Note: the PDK is modified. The flow below ran on IHP SG13G2 with a modified .lib file, in which the cells' delays, pin capacitances and power were randomly rescaled. The results are therefore not those of the original IHP SG13G2. The other PDK files (.lef, .gds, wire RC) are unchanged.

### src/rtl/alu_uart_if_if.sv
// Bundle of UART-side and ALU-side signals between the frame controller and its
// neighbours; slave modport is the controller view, master the surrounding logic.
interface alu_uart_if_if #(
    parameter int unsigned NB_DATA = 8,
    parameter int unsigned NB_OP   = 6
);
    logic [NB_DATA-1:0] i_rx_data;
    logic               i_rx_done;
    logic               i_tx_done;
    logic [NB_DATA-1:0] o_tx_data;
    logic               o_tx_start;
    logic [NB_DATA-1:0] o_data_a;
    logic [NB_DATA-1:0] o_data_b;
    logic [NB_OP-1:0]   o_operation_code;
    logic [NB_DATA-1:0] i_alu_result;
    logic               i_alu_overflow;
    logic               i_alu_zero;
    logic               o_busy;

    modport slave (
        input  i_rx_data,
        input  i_rx_done,
        input  i_tx_done,
        output o_tx_data,
        output o_tx_start,
        output o_data_a,
        output o_data_b,
        output o_operation_code,
        input  i_alu_result,
        input  i_alu_overflow,
        input  i_alu_zero,
        output o_busy
    );

    modport master (
        output i_rx_data,
        output i_rx_done,
        output i_tx_done,
        input  o_tx_data,
        input  o_tx_start,
        input  o_data_a,
        input  o_data_b,
        input  o_operation_code,
        output i_alu_result,
        output i_alu_overflow,
        output i_alu_zero,
        input  o_busy
    );
endinterface

### src/rtl/alu_uart_if.sv
// Collects operand A, operand B and opcode bytes from a UART, runs the ALU and sends the
// result back; defining ALU_IF_FLAGS_EN adds a second reply byte {overflow, zero}.
module alu_uart_if #(
    parameter int unsigned NB_DATA = 8,
    parameter int unsigned NB_OP   = 6
) (
    input logic           i_clk,
    input logic           i_rst_n,
    alu_uart_if_if.slave  bus
);

    localparam logic [2:0] StWaitA   = 3'd0;
    localparam logic [2:0] StWaitB   = 3'd1;
    localparam logic [2:0] StWaitOp  = 3'd2;
    localparam logic [2:0] StExec    = 3'd3;
    localparam logic [2:0] StSendRes = 3'd4;
    localparam logic [2:0] StWaitRes = 3'd5;
`ifdef ALU_IF_FLAGS_EN
    localparam logic [2:0] StSendFlg = 3'd6;
    localparam logic [2:0] StWaitFlg = 3'd7;
`endif

    logic [2:0]         state_q, state_d;
    logic [NB_DATA-1:0] data_a_q, data_a_d;
    logic [NB_DATA-1:0] data_b_q, data_b_d;
    logic [NB_OP-1:0]   op_q, op_d;
    logic [NB_DATA-1:0] res_q, res_d;
    logic [NB_DATA-1:0] tx_data_q, tx_data_d;
    logic               tx_start_q, tx_start_d;
`ifdef ALU_IF_FLAGS_EN
    logic               ovf_q, ovf_d;
    logic               zero_q, zero_d;
`else
    logic               unused_flags;
    assign unused_flags = bus.i_alu_overflow ^ bus.i_alu_zero;
`endif

    always_comb begin
        state_d    = state_q;
        data_a_d   = data_a_q;
        data_b_d   = data_b_q;
        op_d       = op_q;
        res_d      = res_q;
        tx_data_d  = tx_data_q;
        tx_start_d = 1'b0;
`ifdef ALU_IF_FLAGS_EN
        ovf_d      = ovf_q;
        zero_d     = zero_q;
`endif
        case (state_q)
            StWaitA: begin
                if (bus.i_rx_done) begin
                    data_a_d = bus.i_rx_data;
                    state_d  = StWaitB;
                end
            end
            StWaitB: begin
                if (bus.i_rx_done) begin
                    data_b_d = bus.i_rx_data;
                    state_d  = StWaitOp;
                end
            end
            StWaitOp: begin
                if (bus.i_rx_done) begin
                    op_d    = bus.i_rx_data[NB_OP-1:0];
                    state_d = StExec;
                end
            end
            StExec: begin
                res_d   = bus.i_alu_result;
`ifdef ALU_IF_FLAGS_EN
                ovf_d   = bus.i_alu_overflow;
                zero_d  = bus.i_alu_zero;
`endif
                state_d = StSendRes;
            end
            StSendRes: begin
                tx_data_d  = res_q;
                tx_start_d = 1'b1;
                state_d    = StWaitRes;
            end
            StWaitRes: begin
                // Bytes arriving while a reply is outstanding are dropped.
                if (bus.i_tx_done) begin
`ifdef ALU_IF_FLAGS_EN
                    state_d = StSendFlg;
`else
                    state_d = StWaitA;
`endif
                end
            end
`ifdef ALU_IF_FLAGS_EN
            StSendFlg: begin
                tx_data_d  = {{(NB_DATA-2){1'b0}}, ovf_q, zero_q};
                tx_start_d = 1'b1;
                state_d    = StWaitFlg;
            end
            StWaitFlg: begin
                if (bus.i_tx_done) begin
                    state_d = StWaitA;
                end
            end
`endif
            default: begin
                state_d = StWaitA;
            end
        endcase
    end

    always_ff @(posedge i_clk) begin
        if (!i_rst_n) begin
            state_q    <= StWaitA;
            data_a_q   <= '0;
            data_b_q   <= '0;
            op_q       <= '0;
            res_q      <= '0;
            tx_data_q  <= '0;
            tx_start_q <= 1'b0;
`ifdef ALU_IF_FLAGS_EN
            ovf_q      <= 1'b0;
            zero_q     <= 1'b0;
`endif
        end else begin
            state_q    <= state_d;
            data_a_q   <= data_a_d;
            data_b_q   <= data_b_d;
            op_q       <= op_d;
            res_q      <= res_d;
            tx_data_q  <= tx_data_d;
            tx_start_q <= tx_start_d;
`ifdef ALU_IF_FLAGS_EN
            ovf_q      <= ovf_d;
            zero_q     <= zero_d;
`endif
        end
    end

    assign bus.o_data_a         = data_a_q;
    assign bus.o_data_b         = data_b_q;
    assign bus.o_operation_code = op_q;
    assign bus.o_tx_data        = tx_data_q;
    assign bus.o_tx_start       = tx_start_q;
    assign bus.o_busy           = (state_q != StWaitA);

endmodule

### src/flat_wrapper.sv
// flat-port wrapper written by rule: the top's interface ports become plain ports
module alu_uart_if_flat 
#(
    parameter int unsigned NB_DATA = 8,
    parameter int unsigned NB_OP   = 6
)
  (i_clk, i_rst_n, bus_i_rx_data, bus_i_rx_done, bus_i_tx_done, bus_o_tx_data, bus_o_tx_start, bus_o_data_a, bus_o_data_b, bus_o_operation_code, bus_i_alu_result, bus_i_alu_overflow, bus_i_alu_zero, bus_o_busy);
  alu_uart_if_if #(.NB_DATA(NB_DATA), .NB_OP(NB_OP)) bus_i ();
  input logic i_clk;
  input logic i_rst_n;
  input wire logic [$bits(bus_i.i_rx_data)-1:0] bus_i_rx_data;
  input wire logic [$bits(bus_i.i_rx_done)-1:0] bus_i_rx_done;
  input wire logic [$bits(bus_i.i_tx_done)-1:0] bus_i_tx_done;
  output wire logic [$bits(bus_i.o_tx_data)-1:0] bus_o_tx_data;
  output wire logic [$bits(bus_i.o_tx_start)-1:0] bus_o_tx_start;
  output wire logic [$bits(bus_i.o_data_a)-1:0] bus_o_data_a;
  output wire logic [$bits(bus_i.o_data_b)-1:0] bus_o_data_b;
  output wire logic [$bits(bus_i.o_operation_code)-1:0] bus_o_operation_code;
  input wire logic [$bits(bus_i.i_alu_result)-1:0] bus_i_alu_result;
  input wire logic [$bits(bus_i.i_alu_overflow)-1:0] bus_i_alu_overflow;
  input wire logic [$bits(bus_i.i_alu_zero)-1:0] bus_i_alu_zero;
  output wire logic [$bits(bus_i.o_busy)-1:0] bus_o_busy;
  assign bus_i.i_rx_data = bus_i_rx_data;
  assign bus_i.i_rx_done = bus_i_rx_done;
  assign bus_i.i_tx_done = bus_i_tx_done;
  assign bus_o_tx_data = bus_i.o_tx_data;
  assign bus_o_tx_start = bus_i.o_tx_start;
  assign bus_o_data_a = bus_i.o_data_a;
  assign bus_o_data_b = bus_i.o_data_b;
  assign bus_o_operation_code = bus_i.o_operation_code;
  assign bus_i.i_alu_result = bus_i_alu_result;
  assign bus_i.i_alu_overflow = bus_i_alu_overflow;
  assign bus_i.i_alu_zero = bus_i_alu_zero;
  assign bus_o_busy = bus_i.o_busy;
  alu_uart_if #(.NB_DATA(NB_DATA), .NB_OP(NB_OP)) u_core (.i_clk(i_clk), .i_rst_n(i_rst_n), .bus(bus_i));
endmodule
### config.mk
export PLATFORM = ihp-sg13g2
export DESIGN_NAME = alu_uart_if_flat
export DESIGN_NICKNAME = d
export VERILOG_FILES = /design/src/rtl/alu_uart_if_if.sv /design/src/rtl/alu_uart_if.sv /design/src/flat_wrapper.sv
export SDC_FILE = /design/constraint.sdc
export NUM_CORES = 1
export LEC_CHECK = 0
export BUFFER_PORTS_ARGS = -buffer_cell sg13g2_buf_4
export CORE_MARGIN = 22
export CORE_UTILIZATION = 50
export DETAILED_ROUTE_END_ITERATION = 8
export GPL_TIMING_DRIVEN = 0
export LIB_FILES = /design/modified/sg13g2_stdcell_typ_1p20V_25C.lib
export PLACE_DENSITY = 0.88
export SLEW_MARGIN = 15
export SYNTH_ARGS = -nofsm -noshare
export SYNTH_HDL_FRONTEND = slang
export SYNTH_SLANG_ARGS = --single-unit
export TNS_END_PERCENT = 5
### constraint.sdc
create_clock -name i_clk -period 1.4 [get_ports i_clk]
set_input_delay 0 -clock i_clk [delete_from_list [all_inputs] [get_ports i_clk]]
set_output_delay 0 -clock i_clk [all_outputs]
set_load 0.02 [all_outputs]
### ihp-sg13g2_excerpts/config.mk
# Excerpt of ihp-sg13g2/config.mk
# The design's config.mk overrides what is set with ?=.
export DONT_USE_CELLS += \
sg13g2_lgcp_1 \
sg13g2_sighold \
sg13g2_slgcp_1 \
sg13g2_dfrbp_2
export IO_PLACER_V ?= Metal2
export IO_PLACER_H ?= Metal3
export MIN_ROUTING_LAYER    ?= Metal2
export MAX_ROUTING_LAYER    ?= Metal5
### ihp-sg13g2_excerpts/tech.lef
# Excerpt of ihp-sg13g2/lef/sg13g2_tech.lef
LAYER Metal1
  TYPE ROUTING ;
  DIRECTION HORIZONTAL ;
  PITCH 0.42 ;
  WIDTH 0.16 ;
END Metal1
LAYER Metal2
  TYPE ROUTING ;
  DIRECTION VERTICAL ;
  PITCH 0.48 ;
  WIDTH 0.20 ;
END Metal2
LAYER Metal3
  TYPE ROUTING ;
  DIRECTION HORIZONTAL ;
  PITCH 0.42 ;
  WIDTH 0.20 ;
END Metal3
LAYER Metal4
  TYPE ROUTING ;
  DIRECTION VERTICAL ;
  PITCH 0.48 ;
  WIDTH 0.20 ;
END Metal4
LAYER Metal5
  TYPE ROUTING ;
  DIRECTION HORIZONTAL ;
  PITCH 0.42 ;
  WIDTH 0.20 ;
END Metal5
# Excerpt of ihp-sg13g2/lef/sg13g2_stdcell.lef
SITE CoreSite
  CLASS CORE ;
  SIZE 0.48 BY 3.78 ;
END CoreSite
### ihp-sg13g2_excerpts/setRC.tcl
# Excerpt of ihp-sg13g2/setRC.tcl
# Resistance in kohm and capacitance in pF, per um of wire. Final timing uses extracted values instead.
set_layer_rc -layer Metal2 -resistance 2.53519E-03 -capacitance 1.69121E-04
set_layer_rc -layer Metal3 -resistance 1.54329E-03 -capacitance 1.82832E-04
set_layer_rc -layer Metal4 -resistance 6.31424E-04 -capacitance 1.66454E-04
set_layer_rc -layer Metal5 -resistance 6.84051E-04 -capacitance 8.57431E-05
set_wire_rc -signal -resistance 2.07259E-03 -capacitance 1.73072E-04
set_wire_rc -clock -resistance 2.48603E-03 -capacitance 1.44812E-04
### ihp-sg13g2_excerpts/modified/cells.lib
/* Modified .lib (not the original IHP SG13G2 values) */
/* Excerpt of the modified library that the flow read. It holds, for a selection of cell families,
   the type with the most total area after synthesis of run 1. It also covers part of the worst
   setup path after synthesis of run 1. Delay tables are given for some arcs of that path, cut to
   the rows and columns near its slews and loads. The other tables are samples, cut to their first
   index points. Everything else is left out. */
/* /design/modified/sg13g2_stdcell_typ_1p20V_25C.lib (modified) */
library (sg13g2_stdcell_typ_1p20V_25C) {
  delay_model : table_lookup;
  capacitive_load_unit (1,pf);
  leakage_power_unit : "1pW";
  time_unit : "1ns";
  voltage_unit : "1V";
  nom_voltage : 1.2;
  power_lut_template (POWER_7x7ds1) {
    variable_1 : input_transition_time;
    variable_2 : total_output_net_capacitance;
  }
  lu_table_template (TIMING_DELAY_7x7ds1) {
    variable_1 : input_net_transition;
    variable_2 : total_output_net_capacitance;
  }
  power_lut_template (passive_POWER_7x1ds1) {
    variable_1 : input_transition_time;
  }
  cell (sg13g2_a21oi_1) {
    area : 9.072;
    cell_leakage_power : 66.3967;
    pin (Y) {
      direction : "output";
      function : "!((A1*A2)+B1)";
      timing () {
        related_pin : "A1";
        timing_sense : negative_unate;
        timing_type : combinational;
        cell_rise (TIMING_DELAY_7x7ds1) {
          index_1 ("0.0186, 0.0966, 0.174");
          index_2 ("0.001, 0.0234");
          values ( \
            "0.0361209, 0.137601", \
            "0.0559388, 0.162595", \
            "0.0667872, 0.183608" \
          );
        }
      }
      internal_power () {
        related_pin : "B1";
        rise_power (POWER_7x7ds1) {
          index_1 ("0.0186, 0.0966");
          index_2 ("0.001, 0.0234");
          values ( \
            "0.00244731, 0.00293559", \
            "0.00238244, 0.00266401" \
          );
        }
      }
    }
    pin (A1) {
      direction : "input";
      capacitance : 0.00367698;
    }
    pin (A2) {
      direction : "input";
      capacitance : 0.00372038;
    }
    pin (B1) {
      direction : "input";
      capacitance : 0.00351151;
    }
  }
  cell (sg13g2_and2_1) {
    area : 9.072;
    cell_leakage_power : 53.6679;
    pin (X) {
      direction : "output";
      function : "(A*B)";
      timing () {
        related_pin : "B";
        timing_sense : positive_unate;
        timing_type : combinational;
        cell_rise (TIMING_DELAY_7x7ds1) {
          index_1 ("0.0186, 0.0966");
          index_2 ("0.001, 0.0234");
          values ( \
            "0.0538569, 0.106177", \
            "0.0773543, 0.130275" \
          );
        }
      }
    }
    pin (A) {
      direction : "input";
      capacitance : 0.00312735;
    }
    pin (B) {
      direction : "input";
      capacitance : 0.00311943;
    }
  }
  cell (sg13g2_buf_8) {
    area : 23.5872;
    cell_leakage_power : 401.76;
    pin (X) {
      direction : "output";
      function : "A";
      timing () {
        related_pin : "A";
        timing_sense : positive_unate;
        timing_type : combinational;
        cell_rise (TIMING_DELAY_7x7ds1) {
          index_1 ("0.0186, 0.0966");
          index_2 ("0.001, 0.1872, 0.312");
          values ( \
            "0.0502834, 0.11584, 0.15532", \
            "0.0843107, 0.150926, 0.190272" \
          );
        }
      }
    }
    pin (A) {
      direction : "input";
      capacitance : 0.00950802;
    }
  }
  cell (sg13g2_dfrbpq_1) {
    area : 48.9888;
    cell_leakage_power : 250.153;
    pin (Q) {
      direction : "output";
      function : "IQ";
      timing () {
        related_pin : "CLK";
        timing_sense : non_unate;
        timing_type : rising_edge;
        cell_rise (TIMING_DELAY_7x7ds1) {
          index_1 ("0.0186, 0.0966, 0.174");
          index_2 ("0.001, 0.0234, 0.039");
          values ( \
            "0.168817, 0.23928, 0.286062", \
            "0.209394, 0.280478, 0.327385", \
            "0.237116, 0.30807, 0.354965" \
          );
        }
      }
    }
    pin (CLK) {
      direction : "input";
      capacitance : 0.00393295;
      internal_power () {
        rise_power (passive_POWER_7x1ds1) {
          index_1 ("0.0186, 0.0966");
          values ( \
            "0.0107154, 0.0103407" \
          );
        }
      }
    }
    pin (D) {
      direction : "input";
      capacitance : 0.00201586;
    }
    pin (RESET_B) {
      direction : "input";
      capacitance : 0.00722306;
    }
    ff (IQ,IQN) {
      clear : "RESET_B'";
      clocked_on : "CLK";
      next_state : "D";
    }
  }
  cell (sg13g2_inv_2) {
    area : 7.2576;
    cell_leakage_power : 57.9398;
    pin (Y) {
      direction : "output";
      function : "!(A)";
      timing () {
        related_pin : "A";
        timing_sense : negative_unate;
        timing_type : combinational;
        cell_rise (TIMING_DELAY_7x7ds1) {
          index_1 ("0.0186, 0.0966, 0.174");
          index_2 ("0.001, 0.0468, 0.078");
          values ( \
            "0.0246769, 0.116337, 0.176018", \
            "0.0464556, 0.174868, 0.236942", \
            "0.0570306, 0.220945, 0.290468" \
          );
        }
      }
    }
    pin (A) {
      direction : "input";
      capacitance : 0.00726385;
    }
  }
  cell (sg13g2_mux2_1) {
    area : 18.144;
    cell_leakage_power : 100.999;
    pin (X) {
      direction : "output";
      function : "(!S*A0)+(S*A1)";
      timing () {
        related_pin : "A0";
        timing_sense : positive_unate;
        timing_type : combinational;
        cell_rise (TIMING_DELAY_7x7ds1) {
          index_1 ("0.0186, 0.0966, 0.174");
          index_2 ("0.001, 0.0234, 0.039");
          values ( \
            "0.0598771, 0.1134, 0.147043", \
            "0.0867929, 0.140568, 0.174284", \
            "0.105109, 0.159561, 0.193385" \
          );
        }
      }
    }
    pin (A0) {
      direction : "input";
      capacitance : 0.00380935;
    }
    pin (A1) {
      direction : "input";
      capacitance : 0.00395192;
    }
    pin (S) {
      direction : "input";
      capacitance : 0.00691892;
    }
  }
  cell (sg13g2_nand3_1) {
    area : 9.072;
    cell_leakage_power : 54.9264;
    pin (Y) {
      direction : "output";
      function : "!(A*B*C)";
      timing () {
        related_pin : "A";
        timing_sense : negative_unate;
        timing_type : combinational;
        cell_rise (TIMING_DELAY_7x7ds1) {
          index_1 ("0.0186, 0.0966");
          index_2 ("0.001, 0.0234, 0.039");
          values ( \
            "0.0194701, 0.0679343, 0.100796", \
            "0.0374636, 0.1006, 0.134518" \
          );
        }
      }
    }
    pin (A) {
      direction : "input";
      capacitance : 0.00357091;
    }
    pin (B) {
      direction : "input";
      capacitance : 0.00373177;
    }
    pin (C) {
      direction : "input";
      capacitance : 0.00369417;
    }
  }
  cell (sg13g2_nor2b_2) {
    area : 12.7008;
    cell_leakage_power : 168.654;
    pin (Y) {
      direction : "output";
      function : "!(A+!B_N)";
      timing () {
        related_pin : "B_N";
        timing_sense : positive_unate;
        timing_type : combinational;
        cell_rise (TIMING_DELAY_7x7ds1) {
          index_1 ("0.0186, 0.0966, 0.174");
          index_2 ("0.001, 0.0468");
          values ( \
            "0.0926976, 0.252499", \
            "0.137569, 0.29751", \
            "0.167359, 0.328236" \
          );
        }
      }
    }
    pin (A) {
      direction : "input";
      capacitance : 0.0055015;
    }
    pin (B_N) {
      direction : "input";
      capacitance : 0.00260006;
    }
  }
  cell (sg13g2_o21ai_1) {
    area : 9.072;
    cell_leakage_power : 68.3856;
    pin (Y) {
      direction : "output";
      function : "!((A1+A2)*B1)";
      timing () {
        related_pin : "A1";
        timing_sense : negative_unate;
        timing_type : combinational;
        cell_fall (TIMING_DELAY_7x7ds1) {
          index_1 ("0.0186, 0.0966");
          index_2 ("0.001, 0.0234, 0.039");
          values ( \
            "0.0361473, 0.11028, 0.160755", \
            "0.0571055, 0.137713, 0.188553" \
          );
        }
      }
      internal_power () {
        related_pin : "B1";
        rise_power (POWER_7x7ds1) {
          index_1 ("0.0186, 0.0966");
          index_2 ("0.001, 0.0234, 0.039");
          values ( \
            "0.00236481, 0.00308194, 0.00307129", \
            "0.00215065, 0.00275236, 0.00280677" \
          );
        }
      }
    }
    pin (A1) {
      direction : "input";
      capacitance : 0.00357384;
    }
    pin (A2) {
      direction : "input";
      capacitance : 0.00354104;
    }
    pin (B1) {
      direction : "input";
      capacitance : 0.00340221;
    }
  }
  cell (sg13g2_or2_2) {
    area : 10.8864;
    cell_leakage_power : 72.2912;
    pin (X) {
      direction : "output";
      function : "(A+B)";
      timing () {
        related_pin : "A";
        timing_sense : positive_unate;
        timing_type : combinational;
        cell_rise (TIMING_DELAY_7x7ds1) {
          index_1 ("0.0186, 0.0966, 0.174");
          index_2 ("0.001, 0.0468, 0.078");
          values ( \
            "0.0818902, 0.16997, 0.223664", \
            "0.13299, 0.222015, 0.275689", \
            "0.167897, 0.259558, 0.313143" \
          );
        }
      }
    }
    pin (A) {
      direction : "input";
      capacitance : 0.00346309;
    }
    pin (B) {
      direction : "input";
      capacitance : 0.00321992;
    }
  }
  cell (sg13g2_tiehi) {
    area : 7.2576;
    cell_leakage_power : 23.2264;
    pin (L_HI) {
      direction : "output";
      function : "1";
    }
  }
}
# results with the modified .lib
# Cells and area after synthesis of run 1, for the excerpt's cell types
synth_cells_by_type:
  columns: ["cell", "count", "area_um2"]
  rows:
  - ["dfrbpq_1", 42, 2057.5]
  - ["o21ai_1", 30, 272.2]
  - ["a21oi_1", 26, 235.9]
  - ["nand3_1", 22, 199.6]
  - ["mux2_1", 8, 145.2]
  - ["buf_8", 5, 117.9]
  - ["and2_1", 10, 90.7]
  - ["nor2b_2", 2, 25.4]
  - ["or2_2", 1, 10.9]
  - ["inv_2", 1, 7.3]
  - ["tiehi", 1, 7.3]
  - ["types not in the excerpt (15)", 40, 417.3]
  - ["all cells", 188, 3587.0]

# Worst setup path after synthesis of run 1, arc by arc
# No wires, ideal clock.
synth_launch:
  path_type: "register to register"
  launch_clk_at_ns: 0.0000
synth_path_arcs:
  columns: ["cell", "pins", "edges", "input_transition_ns", "load_pF", "cell_delay_ns"]
  rows:
  - ["dfrbpq_1", "CLK->Q", "rise->rise", 0.0000, 0.0192, 0.2164]
  - ["buf_16", "A->X", "rise->rise", 0.0942, 0.0339, 0.0892]
  - ["nor2b_2", "B_N->Y", "rise->rise", 0.0233, 0.0097, 0.1256]
  - ["buf_8", "A->X", "rise->rise", 0.0810, 0.0380, 0.0907]
  - ["and2_1", "B->X", "rise->rise", 0.0314, 0.0097, 0.0780]
  - ["buf_8", "A->X", "rise->rise", 0.0402, 0.0294, 0.0698]
  - ["o21ai_1", "A1->Y", "rise->fall", 0.0261, 0.0020, 0.0416]
synth_capture:
  arrival_time_ns: 0.7112
  t_required_ns: 1.2705
  slack_ns: 0.5592

# results with the modified .lib
==> results of run 1 <==
## cell families after synthesis
family / Yosys count / share of synthesized area
other cells: 1 / 0.00202
simple gates: 63 / 0.165
mux: 8 / 0.0405
flops: 42 / 0.574
compound gates: 57 / 0.145
buf+inv: 17 / 0.0744
## power groups by stage
stage	logic [W]	registers, W	clock network (W)
detailed placement	0.000293	0.00165	0
finish	0.000340	0.00163	0.000778
floorplan	0.000160	0.00166	0
global route	0.000360	0.00163	0.000837
global placement	0.000276	0.00165	0
CTS	0.000323	0.00163	0.000791
## state kept, by name, summed over array words and instances, names as in the netlist
signal and flops:
u_core.bus.o_tx_start 1, u_core.bus.o_operation_code 6, u_core.bus.o_data_b 8, u_core.res_q 8, u_core.bus.o_tx_data 8, u_core.state_q 3
u_core.bus.o_data_a 8
## routing by layer
layer / global-route usage / share of wire / vias up
Metal5: 0 / 0 / -
Metal4: 0.00147 / 0.061 / 0
Metal3: 0.0925 / 0.39 / 89
Metal2: 0.211 / 0.55 / 837
Metal1: - / - / 937
## timing repair
item / in CTS / in global routing
hold buffers: 14 / 3
endpoints found under the hold margin: 27 / 3
setup buffers: 0 / 2
gates resized for setup: 0 / 1
setup endpoints to repair: 0 / 7
## tightest hold or removal path: cells and delay by family
| kind | cells | cell delay (ns) |
|---|---|---|
| buffers and inverters | 1 | 0.05 |
| multiplexers | 1 | 0.09 |
| AND/OR/NAND/NOR | 1 | 0.05 |
## final timing paths
kind | startpoint | to | cells past startpoint
max reg2reg | u_core.state_q[0]$_SDFFE_PN0P_ | u_core.bus.o_data_b[3]$_SDFFE_PN0P_ | 8
max | u_core.state_q[0]$_SDFFE_PN0P_ | u_core.bus.o_data_b[3]$_SDFFE_PN0P_ | 8
min reg2reg | u_core.bus.o_data_b[0]$_SDFFE_PN0P_ | u_core.bus.o_data_b[0]$_SDFFE_PN0P_ | 2
min | bus_i_alu_result[1] | u_core.res_q[1]$_SDFFE_PN0P_ | 3
## cell usage in the layout, fill, tap and decap left out, drive strengths merged, types with 2 or more instances in the layout
cell	netlist	layout
a21oi	26	26
and2	10	10
buf	16	98
dfrbpq	42	42
dlygate4sd3	0	17
mux2	8	8
nand2	10	10
nand2b	3	3
nand3	22	22
nand4	8	8
nor2	3	3
nor2b	3	3
nor3	2	2
o21ai	30	30
tiehi	1	42
## per-stage QoR
step | cell area [sq um] | std cells | hold slack [ns] | utilization | worst slack, ns
finish | 5230 | 328 | 0.0195 | 0.745 | 0.130
global route | 5230 | 328 | 0.00153 | 0.745 | 0.0449
CTS | 5170 | 323 | 0.000529 | 0.735 | 0.0654
detailed placement | 4720 | 294 | 0.158 | 0.672 | 0.133
global placement | 4610 | 279 | 0.162 | 0.656 | 0.527
floorplan | 3880 | 229 | 0.0900 | - | 0.559
## cell type report
| type | instances | area share |
|---|---|---|
| multi-input cells | 128 | 0.240 |
| tie cells | 42 | 0.0583 |
| flip-flops and latches | 42 | 0.393 |
| inverters | 1 | 0.00139 |
| repair buffers | 84 | 0.216 |
| clock buffers | 15 | 0.0416 |
| plain buffers | 16 | 0.0496 |
==> results.cfg, run 1 <==
[yosys]
yosysMostFrequentCell = dfrbpq_1
synth_area_sq_um = 3590
yosys.area.top_type = dfrbpq_1
yosys.area.top_type_share = 0.574
syn_area_per_cell_sq_um = 19.1
synth.distinct_cells = 26
synthesis.instances = 188
ys_ff_latch = 42
synth_area_leaders = dfrbpq_1 57%, o21ai_1 7.6%, a21oi_1 6.6%
ys.flop_type = dfrbpq_1
yosysSeqAreaShare = 0.574
yosysWarnings = 1
synthTopCellsByCount = 42 x dfrbpq_1, 30 x o21ai_1, 26 x a21oi_1, 22 x nand3_1, 10 x and2_1

[die]
ioPinCount = 54
initial_core_util = 0.511
die_h_microns = 129
die_area_sq_um = 16600
fp.dieW_microns = 129
rows = 22
coreArea_sq_um = 7030
taps = 0

[hold_path]
hold_path.class = input pin to register

[routing]
drt-initial-drc-count = 75
vias = 1863
postRouteAntennaNets = 0
wire_per_inst_microns = 25.7
via_per_inst = 5.68
first_pass_iters = 4
routed_wl_microns = 8420
dr_wl_metal3_microns = 3250
drc = 0
wl_metal2_microns = 4650
wl_metal4_microns = 512

[place]
gp_congestion = 0.490
hpwl_microns = 6170
io_buffer_count = 50

[clock_tree]
cts_max_level = 3
clock-root-buffer = buf_4
tritoncts = built
numCtsBuffers = 9
clk_pin_slew_ns = 0.05
insertion_delay_ns = 0.21
clock_path_buffers = 2
clock_sinks = 42

[power_and_ir_drop]
pwr-share-clk = 0.283
power_density_nw_per_um2 = 525
internal_power_w = 0.00222
p_total_w = 0.00275
seqPwrFrac = 0.593
p_leak_nw = 76.3
combPwrFrac = 0.124
swShare = 0.190
vdd_ir_drop_max_mv = 5.24
switching_power_w = 0.000522

[grt]
overflow = 0
grt_use_total = 0.0723
antenna_found_initial = 0
grt_pass1_wl_microns = 12600
grt_pass1_vias = 1835
grt_max_degree = 9

[run_status]
status = completed

[worst_setup_path]
endpoint_kind = register
reg2reg_slack_ns = 0.13
crit_path_max_fanout = 8
cp_cell_sequence = buf_16 -> buf_1 -> nor2b_2 -> buf_8 -> buf_1 -> and2_1 -> buf_8 -> o21ai_1
cp.arrival_ns = 1.35
cp_top_family = buffers and inverters
worst_path_max_delay_cell = dfrbpq_1
path_class = register to register
path_buf_inv = 5
critPathLaunchType = register
critPathMaxStageDelay_ns = 0.24
required_ns = 1.48

[sta]
fin_crit_sh = 0.907
rsz0062_at_grt = no
fin_tns_setup_ns = 0
drv_fanout = 0
slew_violations = 0
layout_min_cycle_time_ns = 1.27
setup_viol = 0
hold_viol = 0
skew_ns = 0.00261
slew_headroom = 0.892
clock.fmax_ghz = 0.787
tightestPinTransition_ns = 0.271

[layout]
multi_input_comb_area_sq_um = 1260
antennaDiodeCount = 0
seqCellArea_sq_um = 2060
drive_above_1_share = 0.256
fin_nets = 346
fill_cells = 264
syn_to_final_growth_pct = 45.8

[flow_run]
max_cap_violations = 0
Power figures use the tool's default switching activity.
==> run 2: changes to the inputs <==
--- a/config.mk
+++ b/config.mk
@@ -9,7 +9,6 @@
 export CORE_MARGIN = 22
 export CORE_UTILIZATION = 50
 export DETAILED_ROUTE_END_ITERATION = 8
-export GPL_TIMING_DRIVEN = 0
 export LIB_FILES = /design/modified/sg13g2_stdcell_typ_1p20V_25C.lib
 export PLACE_DENSITY = 0.88
 export SLEW_MARGIN = 15
# results with the modified .lib
==> results.cfg, run 2 (synthesis results as in run 1) <==
[layout]
final_common_cell = buf_4
fin_util = 0.705
syn_to_final_growth_pct = 38.0
fin_nets = 330
final_cell_mix = 66 x buf_4, 42 x dfrbpq_1, 42 x tiehi
drive_above_1_share = 0.237
fin_cells = 312
fill_cells = 304
seqCellArea_sq_um = 2060
antennaDiodeCount = 0
multi_input_comb_area_sq_um = 1260

[clock_tree]
numCtsBuffers = 9
clk_pin_slew_ns = 0.05
clock_sinks = 42
clock-root-buffer = buf_4
insertion_delay_ns = 0.21
tritoncts = built
clock_path_buffers = 2
cts_max_level = 3
cts_setup_buffers = 0

[grt]
overflow = 0
grt_pass1_vias = 1775
grt_use_total = 0.0657
grt_max_degree = 9
grt_pass1_wl_microns = 11500
antenna_found_initial = 0

[place]
gp_congestion = 0.490
dp.cells = 283
hpwl_microns = 5660
io_buffer_count = 51

[die]
die_area_sq_um = 16600
initial_core_util = 0.511
rows = 22
ioPinCount = 54
coreArea_sq_um = 7030
die_h_microns = 129
taps = 0
fp.dieW_microns = 129

[worst_setup_path]
crit_path_max_fanout = 8
cp.arrival_ns = 1.11
critPathLaunchType = register
endpoint_kind = register
required_ns = 1.47
path_class = register to register

[power_and_ir_drop]
power_density_nw_per_um2 = 544
p_leak_nw = 77.7
vdd_ir_drop_max_mv = 5.27
p_total_w = 0.00269

[sta]
slew_violations = 0
hold_viol = 0
setup_viol = 0
fin_crit_sh = 0.740
clock.fmax_ghz = 0.965
skew_ns = 0.00551
drv_fanout = 0
rsz0062_at_grt = no
fin_tns_setup_ns = 0
slew_headroom = 0.899
hold_ws_ns = 0.0170
layout_min_cycle_time_ns = 1.04
tightestPinTransition_ns = 0.254

[routing]
vias = 1743
routed_wl_microns = 7470
first_pass_iters = 4
drc = 0
wire_per_inst_microns = 23.9
via_per_inst = 5.59
postRouteAntennaNets = 0
drt-initial-drc-count = 88

[hold_path]
hold_path.class = input pin to register

[flow_run]
max_cap_violations = 0

[run_status]
status = completed
-- run 2: cell count changes in the layout (fill, tap and decap cells not counted) --
cell	before	now
dlygate4sd3_1	17	14
buf_4	68	66
buf_2	2	0
buf_16	1	0
buf_8	5	0
buf_1	22	19
-- run 2: cell type report --
cell class	instances	share of cell area
Clock buffer	15	0.0440
Inverter	1	0.00147
Multi-Input combinational cell	128	0.254
Sequential cell	42	0.416
Tie cell	42	0.0616
Timing Repair Buffer	84	0.224
-- run 2: power by group --
part           internal (W)  switching (W)
Sequential          0.00161      0.0000168
Clock              0.000438       0.000348
Combinational      0.000127       0.000149
Total               0.00218       0.000514
-- run 2: repair_timing --
| action | CTS | global route |
|---|---|---|
| hold buffers | 13 | 1 |
| gates resized for setup | 0 | 0 |
| endpoints found under the hold margin | 27 | 1 |
-- run 2: per-layer routing --
layer   part of all wire  vias to the layer above  GRT usage  wire (microns)
Metal1                 -                      899          -               -
Metal2              0.57                      794      0.186            4270
Metal3              0.39                       50     0.0884            2940
Metal4             0.035                        0    0.00147             259
Metal5                 0                        -          0               0
-- run 2: final timing paths --
path	from	end	slack [ns]	cells after the start
min reg2reg	u_core.bus.o_data_b[0]$_SDFFE_PN0P_	u_core.bus.o_data_b[0]$_SDFFE_PN0P_	0.31	2
min	bus_i_alu_result[0]	u_core.res_q[0]$_SDFFE_PN0P_	0.02	3
max reg2reg	u_core.state_q[2]$_SDFFE_PN0P_	u_core.bus.o_operation_code[2]$_SDFFE_PN0P_	0.36	4
max	u_core.state_q[2]$_SDFFE_PN0P_	u_core.bus.o_operation_code[2]$_SDFFE_PN0P_	0.36	4
-- run 2: stage by stage --
step	setup WS [ns]	area, sq um
floorplan	0.559	3880
global placement	0.443	4500
detailed placement	0.411	4500
CTS	0.389	4930
global route	0.301	4950
finish	0.364	4950
-- run 2: worst max-delay path, cell delays in order (launching register included) --
cell,delay (ns)
dfrbpq_1,0.31
or2_2,0.25
buf_1,0.18
o21ai_1,0.08
a21oi_1,0.07
